File: src/rtl/safe_keypad_scanner.sv
// Keypad front end for the safe controller: scans a 4x3 active-low key
// matrix, debounces key presses and the door-seal sensor, and hands one
// 4-bit event per press to the safe FSM over a valid/ready register.
module safe_keypad_scanner #(
  parameter int ROW_SETTLE      = 4,
  parameter int DEBOUNCE_CYCLES = 16
) (
  input  logic       clk_i,
  input  logic       rst_ni,
  output logic [3:0] row_no,
  input  logic [2:0] col_ni,
  input  logic       door_sealed_i,
  output logic       key_valid_o,
  output logic [3:0] key_code_o,
  input  logic       key_ready_i,
  output logic       overrun_o
);

  localparam int SW = $clog2(ROW_SETTLE + 1);
  localparam int DW = $clog2(DEBOUNCE_CYCLES + 1);

  // Sampling happens once the settle count has covered ROW_SETTLE cycles,
  // which also absorbs the two-cycle column synchroniser after a row change.
  localparam logic [SW-1:0] SETTLE_LAST = SW'(ROW_SETTLE);
  localparam logic [DW-1:0] DEB_LAST    = DW'(DEBOUNCE_CYCLES - 1);

  localparam logic [1:0] S_SCAN     = 2'd0;
  localparam logic [1:0] S_DEBOUNCE = 2'd1;
  localparam logic [1:0] S_PRESSED  = 2'd2;
  localparam logic [1:0] S_RELEASE  = 2'd3;

  localparam logic [3:0] CODE_DOOR = 4'hC;

  logic [2:0]    col_s1, col_s2;
  logic          door_s1, door_s2;
  logic          door_lvl;
  logic [DW-1:0] door_cnt;
  logic [1:0]    state;
  logic [1:0]    row;
  logic [SW-1:0] settle_cnt;
  logic [DW-1:0] deb_cnt;
  logic [2:0]    lat_col;
  logic [3:0]    lat_code;
  logic          key_ev;
  logic          door_ev;
  logic          any_ev;
  logic          handshake;

  // Exactly one column pulled low on the sampled pattern.
  function automatic logic single_low(input logic [2:0] cols);
    return (cols == 3'b110) || (cols == 3'b101) || (cols == 3'b011);
  endfunction

  // Keypad legend: row/column position to safe key code.
  function automatic logic [3:0] key_map(input logic [1:0] r, input logic [2:0] cols);
    logic [3:0] code;
    case ({r, cols})
      {2'd0, 3'b110}: code = 4'h1;
      {2'd0, 3'b101}: code = 4'h2;
      {2'd0, 3'b011}: code = 4'h3;
      {2'd1, 3'b110}: code = 4'h4;
      {2'd1, 3'b101}: code = 4'h5;
      {2'd1, 3'b011}: code = 4'h6;
      {2'd2, 3'b110}: code = 4'h7;
      {2'd2, 3'b101}: code = 4'h8;
      {2'd2, 3'b011}: code = 4'h9;
      {2'd3, 3'b110}: code = 4'hA;
      {2'd3, 3'b101}: code = 4'h0;
      {2'd3, 3'b011}: code = 4'hB;
      default:        code = 4'h0;
    endcase
    return code;
  endfunction

  assign row_no = ~(4'b0001 << row);

  // Two-flop synchronisers for the asynchronous column and door inputs.
  always_ff @(posedge clk_i or negedge rst_ni) begin
    if (!rst_ni) begin
      col_s1  <= 3'b111;
      col_s2  <= 3'b111;
      door_s1 <= 1'b0;
      door_s2 <= 1'b0;
    end else begin
      col_s1  <= col_ni;
      col_s2  <= col_s1;
      door_s1 <= door_sealed_i;
      door_s2 <= door_s1;
    end
  end

  // Door level follows the sensor only after a full run of differing samples.
  always_ff @(posedge clk_i or negedge rst_ni) begin
    if (!rst_ni) begin
      door_lvl <= 1'b0;
      door_cnt <= '0;
    end else if (door_s2 != door_lvl) begin
      if (door_cnt == DEB_LAST) begin
        door_lvl <= door_s2;
        door_cnt <= '0;
      end else begin
        door_cnt <= door_cnt + DW'(1);
      end
    end else begin
      door_cnt <= '0;
    end
  end

  // Scan / debounce / release state machine for the key matrix.
  always_ff @(posedge clk_i or negedge rst_ni) begin
    if (!rst_ni) begin
      state      <= S_SCAN;
      row        <= 2'd0;
      settle_cnt <= '0;
      deb_cnt    <= '0;
      lat_col    <= 3'b111;
      lat_code   <= 4'h0;
    end else begin
      case (state)
        S_SCAN: begin
          if (settle_cnt == SETTLE_LAST) begin
            settle_cnt <= '0;
            if (single_low(col_s2)) begin
              lat_col  <= col_s2;
              lat_code <= key_map(row, col_s2);
              deb_cnt  <= '0;
              state    <= S_DEBOUNCE;
            end else begin
              row <= row + 2'd1;
            end
          end else begin
            settle_cnt <= settle_cnt + SW'(1);
          end
        end
        S_DEBOUNCE: begin
          if (col_s2 != lat_col) begin
            settle_cnt <= '0;
            state      <= S_SCAN;
          end else if (deb_cnt == DEB_LAST) begin
            state <= S_PRESSED;
          end else begin
            deb_cnt <= deb_cnt + DW'(1);
          end
        end
        S_PRESSED: begin
          deb_cnt <= '0;
          state   <= S_RELEASE;
        end
        default: begin
          // Any low column, including a different key, restarts the release run.
          if (col_s2 != 3'b111) begin
            deb_cnt <= '0;
          end else if (deb_cnt == DEB_LAST) begin
            deb_cnt    <= '0;
            settle_cnt <= '0;
            row        <= row + 2'd1;
            state      <= S_SCAN;
          end else begin
            deb_cnt <= deb_cnt + DW'(1);
          end
        end
      endcase
    end
  end

  assign key_ev    = (state == S_PRESSED);
  assign door_ev   = door_s2 && !door_lvl && (door_cnt == DEB_LAST);
  assign any_ev    = key_ev || door_ev;
  assign handshake = key_valid_o && key_ready_i;

  // Single-entry output register; the door event takes priority over a key.
  always_ff @(posedge clk_i or negedge rst_ni) begin
    if (!rst_ni) begin
      key_valid_o <= 1'b0;
      key_code_o  <= 4'h0;
      overrun_o   <= 1'b0;
    end else begin
      overrun_o <= (any_ev && key_valid_o && !handshake) || (key_ev && door_ev);
      if (any_ev && (!key_valid_o || handshake)) begin
        key_code_o  <= door_ev ? CODE_DOOR : lat_code;
        key_valid_o <= 1'b1;
      end else if (handshake) begin
        key_valid_o <= 1'b0;
      end
    end
  end

endmodule

File: config.mk
export PLATFORM = ihp-sg13g2
export DESIGN_NAME = safe_keypad_scanner
export DESIGN_NICKNAME = d
export VERILOG_FILES = /design/src/rtl/safe_keypad_scanner.sv
export SDC_FILE = /design/constraint.sdc
export NUM_CORES = 1
export LEC_CHECK = 0
export BUFFER_PORTS_ARGS = -buffer_cell sg13g2_buf_4
export CORE_ASPECT_RATIO = 1.2
export CORE_MARGIN = 20
export CORE_UTILIZATION = 63
export DETAILED_ROUTE_END_ITERATION = 6
export PLACE_DENSITY = 0.87
export SYNTH_ARGS = -nofsm -noshare
export SYNTH_HDL_FRONTEND = slang
export SYNTH_SLANG_ARGS = --single-unit
File: constraint.sdc
create_clock -name clk_i -period 3 [get_ports clk_i]
set_input_delay 0.6 -clock clk_i [delete_from_list [all_inputs] [get_ports clk_i]]
set_output_delay 0.6 -clock clk_i [all_outputs]
set_load 0.02 [all_outputs]
After elaboration in Yosys (flattened, before gate mapping)
Memory sizes are Yosys's and may differ from the RTL's. A register that Yosys moved wholly into a read port is not among the register bits.
Index checks and enable logic that the tools add are counted.
{"block": "classes", "n_mux": 29, "bitwise": 3, "n_reduce_logical": 28, "shift": 1, "eq_ne": 21, "n_addsub": 4}
{"cell": "two-way mux 5 bit", "n": 8}
{"cell": "two-way mux 2 bit", "n": 10}
{"cell": "one-hot mux 5 bit (3 select lines)", "n": 1}
{"cell": "two-way mux 3 bit", "n": 4}
{"cell": "inequality test 2 bit (second input constant)", "n": 6}
{"cell": "adder 5 x 1 -> 5 bit (second input constant)", "n": 2}
{"cell": "== test 5 x 4 -> 1 bit (second input constant)", "n": 2}
{"cell": "AND reduction 5 bit", "n": 2}
{"cell": "== test 3 bit (second input constant)", "n": 3}
{"cell": "one-hot mux 3 bit (3 select lines)", "n": 1}
{"cell": "AND reduction 4 bit", "n": 2}
{"cell": "logical AND 1 bit", "n": 7}
{"cell": "inequality test 3 bit (second input constant)", "n": 2}
{"cell": "one-hot mux 2 bit (3 select lines)", "n": 1}
{"cell": "logical OR 1 bit", "n": 5}
{"cell": "zero test 1 bit", "n": 4}
{"cell": "two-way mux 4 bit", "n": 1}
{"cell": "inequality test 4 x 2 -> 1 bit (second input constant)", "n": 1}
{"cell": "NOT 4 bit", "n": 1}
{"cell": "one-hot mux 2 bit (2 select lines)", "n": 1}
{"cell": "nonzero test 2 bit", "n": 2}
{"cell": "nonzero test 4 bit", "n": 1}
{"cell": "left shift 1 x 2 -> 4 bit (first input constant)", "n": 1}
{"cell": "adder 3 x 1 -> 3 bit (second input constant)", "n": 1}
{"cell": "15 further kinds", "n": 17}
{"block": "word_totals", "in_bits": 7, "ff_bits": 35, "rom_bits": 128, "elab_cells": 101, "output_inout_bits": 10, "mem_count": 1}
{"memory": "(name not given)", "depth": 32, "word_bits": 4, "read_ports": 1, "rd_clocked_by_memory_dff": 1, "wr": 0, "line": "57", "source": "case ({r, cols})"}

Depth between registers and ports, before layout
Gate-level depths: netlist (run 1).
{"block": "depth", "word_depth": 7, "mapped_depth": 7}

Least setup slack after synthesis (run 1)
No wires, ideal clock.
{"block": "synth_path", "kind": "register to register", "startpoint": "reg col_s2[1]", "endpoint": "reg deb_cnt[2]", "t_required_ps": 2874, "arrival_ps": 981, "path_slack_ps": 1894, "n_path_buf": 1, "setup_ps": 126, "path_stages_with_launch": 7, "cell_sequence": "dfrbpq_1 buf_16 xor2_1 nor4_2 a221oi_1 or4_1 nand3_1"}
{"block": "synth_via", "elab_chain_len": 5}
{"element": "start, declared", "line": "34", "source": "logic [2:0] col_s1, col_s2;"}
{"element": "start signal, assigned", "line": "86", "source": "col_s2 <= col_s1;"}
{"element": "== test 3 bit", "line": "51", "source": "return (cols == 3'b110) || (cols == 3'b101) || (cols == 3'b011);"}
{"element": "logical OR 1 bit (2 in series)", "line": "51"}
{"element": "inequality test 2 bit (no line)"}
{"element": "AND reduction 4 bit (no line)"}
{"element": "end signal, assigned", "line": "142", "source": "deb_cnt <= deb_cnt + DW'(1);"}
{"element": "end signal, assigned", "line": "159", "source": "deb_cnt <= deb_cnt + DW'(1);"}
{"element": "end, declared", "line": "41", "source": "logic [DW-1:0] deb_cnt;"}
Parallel ways exist; a longest one is shown, timed or not.
A chain may end at the register's enable or synchronous reset.

Worst setup path in the final report (run 1)
Ends and elaborated chain as after synthesis.

==> results of run 1 <==
## critical path: cells and delay by family (launching register included)
family	cells	cell delay, ps
DFF	1	250
AOI/OAI and AO/OA	1	410
and+or+nand+nor	3	340
buffers and inverters	1	170
xor gates and xnor gates	1	210
## path summary, 6_finish.rpt
path                                     endpoint  slack [ps]  cells past startpoint
max                        deb_cnt[2]$_DFFE_PN0P_        1510                      6
min in group asynchronous       door_s1$_DFF_PN0_         570                      1
min reg2reg                   col_s2[0]$_DFF_PN1_         190                      0
min                           col_s2[0]$_DFF_PN1_         190                      0
max reg2reg                deb_cnt[2]$_DFFE_PN0P_        1510                      6
max in group asynchronous  lat_col[0]$_DFFE_PN1P_        1790                      4
## per-layer routing
metal   track usage (%)  share of wire (%)  vias to the layer above
Metal5                0                  0                        -
Metal4           0.2261                5.4                        0
Metal1                -                  -                      755
Metal3            8.967                 39                       55
Metal2            17.67                 55                      671
## cells in the mapped netlist (6+ instances only)
cell / number
inv_1: 20
xor2_1: 8
nor3_1: 7
a21oi_1: 8
nand3_1: 9
dfrbpq_1: 39
nor2b_1: 6
nor2_1: 17
nand2_1: 14
mux2_1: 8
o21ai_1: 23
a22oi_1: 7
## power by group through the flow
stage	combinational [mW]	sequential, mW	clock (mW)
finish	0.270	0.889	0.222
global route	0.301	0.897	0.247
global placement	0.251	0.889	0
detailed placement	0.269	0.895	0
CTS	0.270	0.888	0.226
floorplan	0.185	0.876	0
## final cells by class
cell class | instances | area (um2) | area share, %
Multi-Input combinational cell | 131 | 1339 | 35.18
Sequential cell | 39 | 1911 | 50.19
Clock inverter | 1 | 5.443 | 0.1430
Clock buffer | 9 | 130.6 | 3.432
Timing Repair Buffer | 27 | 312.1 | 8.198
Inverter | 20 | 108.9 | 2.860
## logic make-up (layout without fill, tap and decap cells)
logic type	after synthesis	after routing	synth area share [%]
mux	8	8	4.218
xor+xnor	12	12	5.061
flops	39	39	55.51
simple gates	71	71	18.40
buf+inv	25	57	5.588
compound gates	40	40	11.22
## flip-flops by register name, summed over array words and instances, names as in the netlist
signal       count
row              2
door_cnt         5
settle_cnt       3
lat_col          3
col_s2           3
lat_code         4
overrun_o        1
key_code_o       4
key_valid_o      1
state            2
door_s2          1
door_lvl         1
col_s1           3
deb_cnt          5
door_s1          1
## per-stage QoR
stage | cell area, um2 | utilization (%) | power, mW
2_1_floorplan | 3442 | - | 1.062
3_3_place_gp | 3671 | 72.25 | 1.140
3_5_place_dp | 3671 | 72.25 | 1.164
4_1_cts | 3807 | 74.93 | 1.384
5_1_grt | 3807 | 74.93 | 1.446
6_report | 3807 | 74.93 | 1.381
==> metrics.txt, run 1 <==
status=finished clean; commonest non-fill, non-tap cell in the layout=dfrbpq_1; peak supply drop=2.902 mV; drt drc=0; I/O pin count=17; Fin Hold WS=194.0 ps; Cell Area, Synth=3442 um2; TAP cells=0; RSZ-0062 raised after global routing=no; Reg clk slew, reported paths=40 ps; skew final=6.679 ps; synth warn=1; # resized after CTS=0; routed len/inst=24.38 um; Die Ht=121.0 um; Cell variety after synth=28; top cell type's share of synthesized area=55.51%; GRT Total Usage=6.452%; Slowest Stage Delay on Critical Path=410 ps; period utilization=49.59%; row count=20; relative slew slack=82.09%; final hold vios=0; vias per cell=6.524; minimum clock period=1488 ps; Total Wirelength=5.535 mm; port bufs=16; clock buffer depth=2; Internal=1.054 mW; worst-margin pin slew=449.2 ps; Starting DRT DRC Count=188; Final Max Slew Viols=0; post-synthesis sequential area ratio=55.51%; cell leakage power=104.0 nW; CP Max Fanout=6; share of cells above drive strength 1=11.45%; Vias=1481; # hold bufs at CTS=0; Max-Cap Viols=0; Syn Area/Cell=17.65 um2; grt total ovfl=0; Metal4 WL=301 um; start point of the critical path=col_s2[1]$_DFF_PN1_; top_reg_cell synth=dfrbpq_1; Placed Cells=217; syn nets=202; Net Sw Frac=23.68%; clock power share=16.1%; die area=13000 um2; nets=235; number of global-route vias before repair=1475; hold crit path type=register to register; Post-CTS Setup Bufs=0; diode count=0; setup_tns=0 ps; max-fanout violation count=0; top cells by area, synth=dfrbpq_1 56%, o21ai_1 6.1%, mux2_1 4.2%; Comb pwr share=19.6%; fin cells=227; Clock Sinks=39; P&R area growth vs syn=10.60%; global-route wire length before repair=9.014 mm; Switch Pwr=327.1 uW; cell taking the most area after synthesis=dfrbpq_1; Filler cells=211; most frequent cells in the layout=39 x dfrbpq_1, 25 x buf_4, 23 x o21ai_1; WP data required=3100 ps; die width=107.5 um; slowest cell on the critical path=a221oi_1; Mapped Cells=195; antenna violations before repair=0; CTS tree=done; Initial Util=67.75%; Placer Congestion=0.4743; Crit. End Element=register; WS Path Type=register to register; length of routed Metal3 wiring=2.174 mm; Inserted Clock Buffers=9; sequential share of power=64.3%; post-DP HPWL=4.308 mm; final setup violation count=0; antenna viol nets, final=0; f_max=672.1 MHz; Final Worst Setup Slack=1512 ps; dpl ws=1486 ps; crit path DAT=1590 ps; H-tree depth=3; Startpoint Class=register; Routed Metal2 length=3.059 mm; crit-path cells=buf_1 > xor2_1 > nor4_2 > a221oi_1 > or4_1 > nand3_1; largest net degree at the start of global routing=9; Skew-Pair Late Insertion Delay=220 ps; PD cells=362.9 nW/um2; CORE AREA=5080 um2; hold wc startpoint=col_s1[0]$_DFF_PN1_; Synth Register Bits=39; root buf cell=buf_4; Pre-Repair DR Iteration Count=4; FF-to-FF Start=col_s2[1]$_DFF_PN1_
(Power assumes the default switching activity.)
==> run 2: changes to the inputs <==
--- a/config.mk
+++ b/config.mk
@@ -8,9 +8,9 @@
 export BUFFER_PORTS_ARGS = -buffer_cell sg13g2_buf_4
 export CORE_ASPECT_RATIO = 1.2
 export CORE_MARGIN = 20
-export CORE_UTILIZATION = 63
+export CORE_UTILIZATION = 53
 export DETAILED_ROUTE_END_ITERATION = 6
-export PLACE_DENSITY = 0.87
+export PLACE_DENSITY = 0.77
 export SYNTH_ARGS = -nofsm -noshare
 export SYNTH_HDL_FRONTEND = slang
 export SYNTH_SLANG_ARGS = --single-unit
==> constraint.sdc (replaced) <==
create_clock -name clk_i -period 1.3 [get_ports clk_i]
set_input_delay 0.26 -clock clk_i [delete_from_list [all_inputs] [get_ports clk_i]]
set_output_delay 0.26 -clock clk_i [all_outputs]
set_load 0.02 [all_outputs]
==> run 2 against run 1 <==
- sequential share of layout area is 0.57 points lower
- cell area grew 1.1%
- register-to-register slack got worse by 1400 ps
- wire length down 7.0%
- non-clock buffer count increased by 4
- count of clock-buffer cells in the layout unchanged
- combinational power rose by 130%
- critical path depth shrank 2
- die area increased by 12%
- sequential cell count stayed put
- clock power grew 130%
- critical path type unchanged
- critical endpoint is now lat_code[3]$_DFFE_PN0P_
- largest cell class unchanged
- largest power group unchanged
- highest routed layer is now Metal5
==> metrics.txt, run 2 (synthesized netlist as in run 1, its figures left out) <==
status=finished clean (unchanged); P&R area growth vs syn=11.86% (was 10.60%); root buf cell=buf_4 (unchanged); cell leakage power=158.9 nW (was 104.0 nW); grt total ovfl=0 (unchanged); FF-to-FF setup slack=70 ps (was 1510 ps); finished layout cell area=3850 um2 (was 3807 um2); post-DP HPWL=3.951 mm (was 4.308 mm); row count=22 (was 20); Skew-Pair Late Insertion Delay=220 ps (about the same); Reg2Reg Depth=4 (was 6); commonest non-fill, non-tap cell in the layout=dfrbpq_1 (unchanged); nets=239 (was 235); relative slew slack=89.40% (was 82.09%); hold depth=1 (was 0); Startpoint Class=register (unchanged); Total Wirelength=5.147 mm (was 5.535 mm); diode count=0 (unchanged); Pre-Repair DR Iteration Count=4 (unchanged); clock power share=16.2% (was 16.1%); die width=113.6 um (was 107.5 um); global-route wire length before repair=8.546 mm (was 9.014 mm); PD cells=825.4 nW/um2 (was 362.9 nW/um2); Max-Cap Viols=0 (unchanged); routed len/inst=22.28 um (was 24.38 um); critical register-to-register path endpoint=lat_code[3]$_DFFE_PN0P_ (was deb_cnt[2]$_DFFE_PN0P_); f_max=813.1 MHz (was 672.1 MHz); Vias=1468 (was 1481); port bufs=16 (unchanged); worst-margin pin slew=265.7 ps (was 449.2 ps); antenna violations before repair=0 (unchanged); max-fanout violation count=0 (unchanged); CP Max Fanout=8 (was 6); Fin Hold WS=122.3 ps (was 194.0 ps); TAP cells=0 (unchanged); Final Max Slew Viols=0 (unchanged); skew final=5.849 ps (was 6.679 ps); Largest regs=deb_cnt: 5 flops, door_cnt: 5 flops (unchanged); peak supply drop=12.13 mV (was 2.902 mV); CTS tree=done (unchanged); Comb pwr share=19.6% (about the same); Metal4 WL=223 um (was 301 um); Placer Congestion=0.4842 (was 0.4743); WP data required=1410 ps (was 3100 ps); GRT Total Usage=5.408% (was 6.452%); hold crit path type=input pin to register (was register to register); die area=14570 um2 (was 13000 um2); most frequent cells in the layout=39 x dfrbpq_1, 25 x buf_4, 23 x o21ai_1 (unchanged); length of routed Metal3 wiring=2.170 mm (was 2.174 mm); CORE AREA=6067 um2 (was 5080 um2); Inserted Clock Buffers=9 (unchanged); Switch Pwr=739.4 uW (was 327.1 uW); Routed Metal2 length=2.735 mm (was 3.059 mm); hold wc startpoint=door_sealed_i (was col_s1[0]$_DFF_PN1_); largest net degree at the start of global routing=9 (unchanged); I/O pin count=17 (unchanged); Crit. End Element=register (unchanged); minimum clock period=1230 ps (was 1488 ps); vias per cell=6.355 (was 6.524); number of global-route vias before repair=1489 (was 1475); FF-to-FF Start=col_s2[0]$_DFF_PN1_ (was col_s2[1]$_DFF_PN1_); share of cells above drive strength 1=12.55% (was 11.45%); setup_tns=0 ps (unchanged); Die Ht=128.3 um (was 121.0 um); Internal=2.439 mW (was 1.054 mW); WS Path Type=register to register (unchanged); Filler cells=307 (was 211); Cell Area, Placed=3703 um2 (was 3671 um2); RSZ-0062 raised after global routing=no (unchanged); H-tree depth=3 (unchanged); Starting DRT DRC Count=90 (was 188); # hold bufs at CTS=0 (unchanged); Clock Sinks=39 (unchanged); final hold vios=0 (unchanged); clock buffer depth=2 (unchanged); WHS Endpoint=door_s1$_DFF_PN0_ (was col_s2[0]$_DFF_PN1_); Net Sw Frac=23.26% (was 23.68%); crit path DAT=1340 ps (was 1590 ps); Reg clk slew, reported paths=40 ps (about the same); final setup violation count=0 (unchanged); Initial Util=56.73% (was 67.75%); sequential share of power=64.2% (was 64.3%); Tot Pwr=3.178 mW (was 1.381 mW); drt drc=0 (unchanged); antenna viol nets, final=0 (unchanged); period utilization=94.61% (was 49.59%)
## run 2: changes by cell type in the layout (fill, tap and decap cells not counted), sizes merged
cell / delta
buf: +4
## run 2: how the worst max path moves through the flow
stage	startpoint	to	cells past startpoint
detailed placement	col_s2[0]$_DFF_PN1_	lat_col[2]$_DFFE_PN1P_	4
global placement	door_cnt[0]$_DFF_PN0_	key_code_o[0]$_DFFE_PN0P_	5
finish	col_s2[0]$_DFF_PN1_	lat_code[3]$_DFFE_PN0P_	4
CTS	col_s2[0]$_DFF_PN1_	lat_code[1]$_DFFE_PN0P_	4
floorplan	col_s2[1]$_DFF_PN1_	deb_cnt[2]$_DFFE_PN0P_	6
global route	col_s2[2]$_DFF_PN1_	deb_cnt[3]$_DFFE_PN0P_	6
## run 2: layer usage
layer | global-route usage, % | up-vias | share of wire, %
Metal4 | 0.4703 | 2 | 4.3
Metal2 | 14.44 | 665 | 53
Metal1 | - | 764 | -
Metal5 | 0 | - | 0.35
Metal3 | 7.652 | 37 | 42
## run 2: power groups by stage
stage          Clock (mW)  Combinational (mW)  Sequential, mW
2_1_floorplan           0               0.427            2.02
3_3_place_gp            0               0.591            2.05
3_5_place_dp            0               0.617            2.06
4_1_cts             0.536               0.620            2.04
5_1_grt             0.578               0.686            2.06
6_report            0.514               0.623            2.04
## run 2: final cells by class
| cell class | count | area (um2) | share of cell area, % |
|---|---|---|---|
| multi-input combinational | 131 | 1350 | 35.06 |
| inverter | 20 | 108.9 | 2.828 |
| sequential | 39 | 1911 | 49.62 |
| timing repair buffer | 31 | 344.7 | 8.954 |
| clock inverter | 1 | 5.443 | 0.1414 |
| clock buffer | 9 | 130.6 | 3.393 |
## run 2: worst max-delay path: stages, from the launching register on
cell	delay [ps]
dfrbpq_1	260
xor2_1	170
mux2_1	150
and4_1	310
mux2_1	210
## run 2: repair_timing
item / CTS / global route
setup buffers: 0 / 0
gates resized for setup: 0 / 1
endpoints found under the hold margin: 0 / 0
endpoints found under the setup margin: 0 / 3
## run 2: stage by stage
stage,std cells,setup WS (ps),util (%)
floorplan,195,193.8,-
global placement,221,112.9,61.03
detailed placement,221,63.28,61.03
CTS,231,51.62,63.28
global route,231,5.227,63.46
finish,231,70.12,63.46
==> run 3: changes to the inputs <==
--- a/config.mk
+++ b/config.mk
@@ -8,9 +8,9 @@
 export BUFFER_PORTS_ARGS = -buffer_cell sg13g2_buf_4
 export CORE_ASPECT_RATIO = 1.2
 export CORE_MARGIN = 20
-export CORE_UTILIZATION = 53
+export CORE_UTILIZATION = 50
 export DETAILED_ROUTE_END_ITERATION = 6
-export PLACE_DENSITY = 0.77
+export PLACE_DENSITY_LB_ADDON = 0.2
 export SYNTH_ARGS = -nofsm -noshare
 export SYNTH_HDL_FRONTEND = slang
 export SYNTH_SLANG_ARGS = --single-unit
==> run 3 against run 2 <==
- total power up 0.23%
- combinational power about the same
- sequential share of layout area up 0.094 points
- via count about the same
- setup slack better by 46 ps
- sequential power about the same
- wire length up 8.3%
- largest power group unchanged
==> metrics.txt, run 3 (synthesized netlist as in run 1, its figures left out) <==
minimum clock period=1184 ps (was 1230 ps); Post-CTS Setup Bufs=0 (unchanged); slowest cell on the critical path=and4_2 (was and4_1); Vias=1467 (was 1468); # resized after CTS=0 (unchanged); diode count=0 (unchanged); storage element area=1911 um2 (unchanged); share of cells above drive strength 1=12.61% (was 12.55%); grt total ovfl=0 (unchanged); CP Max Fanout=8 (unchanged); crit path DAT=1290 ps (was 1340 ps); Pre-Repair DR Iteration Count=4 (unchanged); I/O pin count=17 (unchanged); root buf cell=buf_4 (unchanged); setup_tns=0 ps (unchanged); f_max=844.6 MHz (was 813.1 MHz); max-fanout violation count=0 (unchanged); routed len/inst=24.23 um (was 22.28 um); row count=23 (was 22); hold crit path type=input pin to register (unchanged); Final Max Slew Viols=0 (unchanged); Inserted Clock Buffers=9 (unchanged); post-DP HPWL=4.371 mm (was 3.951 mm); # hold bufs at CTS=0 (unchanged); peak supply drop=8.830 mV (was 12.13 mV); Max-Cap Viols=0 (unchanged); Crit. End Element=register (unchanged); worst-margin pin slew=287.7 ps (was 265.7 ps); clock buffer depth=2 (unchanged); largest net degree at the start of global routing=9 (unchanged); dpl ws=51.96 ps (was 63.28 ps); RSZ-0062 raised after global routing=no (unchanged); antenna violations before repair=0 (unchanged); antenna viol nets, final=0 (unchanged); length of routed Metal3 wiring=2.062 mm (was 2.170 mm); Filler cells=341 (was 307); Reg clk slew, reported paths=40 ps (about the same); skew final=5.024 ps (was 5.849 ps); Initial Util=52.53% (was 56.73%); most frequent cells in the layout=39 x dfrbpq_1, 25 x buf_4, 23 x o21ai_1 (unchanged); P&R area growth vs syn=11.65% (was 11.86%); vias per cell=6.378 (was 6.355); cell family with most CP delay=multiplexers (unchanged); Largest regs=deb_cnt: 5 flops, door_cnt: 5 flops (unchanged); multi-input logic area=1352 um2 (was 1350 um2); PD cells=828.9 nW/um2 (was 825.4 nW/um2); final setup violation count=0 (unchanged); Skew-Pair Late Insertion Delay=220 ps (about the same); relative slew slack=88.53% (was 89.40%); number of global-route vias before repair=1452 (was 1489); Starting DRT DRC Count=96 (was 90); drt drc=0 (unchanged); CTS tree=done (unchanged); nets=238 (was 239); cell leakage power=189.6 nW (was 158.9 nW); global-route wire length before repair=8.964 mm (was 8.546 mm); GRT Total Usage=5.415% (was 5.408%); die width=115.7 um (was 113.6 um); status=finished clean (unchanged); WS Path Type=register to register (unchanged); CORE AREA=6552 um2 (was 6067 um2); Startpoint Class=register (unchanged); TAP cells=0 (unchanged); H-tree depth=3 (unchanged); Placer Congestion=0.5062 (was 0.4842); Bufs and invs on worst path=0 (unchanged); port bufs=16 (unchanged); die area=15150 um2 (was 14570 um2); Routed Metal2 length=3.382 mm (was 2.735 mm); crit-path cells=xor2_1 > mux2_1 > and4_2 > mux2_1 (was xor2_1 > mux2_1 > and4_1 > mux2_1); Die Ht=130.9 um (was 128.3 um); WP data required=1410 ps (about the same); Total Wirelength=5.573 mm (was 5.147 mm); Final Worst Setup Slack=116.0 ps (was 70.12 ps); commonest non-fill, non-tap cell in the layout=dfrbpq_1 (unchanged); Critical Path Most Common Cell=mux2_1 (unchanged); Tot Pwr=3.185 mW (was 3.178 mW); Metal4 WL=128 um (was 223 um); final hold vios=0 (unchanged); Clock Sinks=39 (unchanged); Slowest Stage Delay on Critical Path=290 ps (was 310 ps); period utilization=91.07% (was 94.61%)
==> run 3: report_power, final <==
group	internal [mW]	total [mW]	switching [mW]
clock network	0.256	0.514	0.258
logic	0.280	0.623	0.343
registers	1.91	2.05	0.143
total	2.44	3.19	0.744
==> run 3: cell type report <==
class                           count  area share [%]
Clock inverter                      1          0.1416
Clock buffer                        9           3.399
Timing Repair Buffer               30           8.735
Inverter                           20           2.833
Sequential cell                    39           49.72
Multi-Input combinational cell    131           35.17
==> run 3: layer usage <==
layer | share of wire (%) | track usage [%] | up-vias
Metal4 | 2.3 | 0 | 0
Metal1 | - | - | 764
Metal3 | 37 | 6.916 | 33
Metal5 | 0 | 0 | -
Metal2 | 61 | 16.02 | 670
==> run 3: path summary, 6_finish.rpt <==
check	start	endpoint	slack (ps)	depth (start not counted)
hold / removal	door_sealed_i	door_s1$_DFF_PN0_	130	1
min in group asynchronous	rst_ni	settle_cnt[0]$_DFFE_PN0P_	250	1
setup / recovery	col_s2[1]$_DFF_PN1_	lat_col[0]$_DFFE_PN1P_	120	4
setup reg to reg	col_s2[1]$_DFF_PN1_	lat_col[0]$_DFFE_PN1P_	120	4
max in group asynchronous	rst_ni	lat_code[1]$_DFFE_PN0P_	620	3
hold reg to reg	col_s1[2]$_DFF_PN1_	col_s2[2]$_DFF_PN1_	200	0
==> run 3: worst reg2reg max path, stage delays in order, from the launching register on <==
cell and delay (ps):
dfrbpq_1 250, xor2_1 190, mux2_1 150, and4_2 290, mux2_1 190
==> run 3: through the flow <==
step	hold slack (ps)	cells	utilization, %	cell area (um2)
2_1_floorplan	183.6	195	-	3442
3_3_place_gp	184.5	220	56.38	3694
3_5_place_dp	187.8	220	56.38	3694
4_1_cts	115.8	230	58.46	3830
5_1_grt	98.46	230	58.65	3843
6_report	126.2	230	58.65	3843
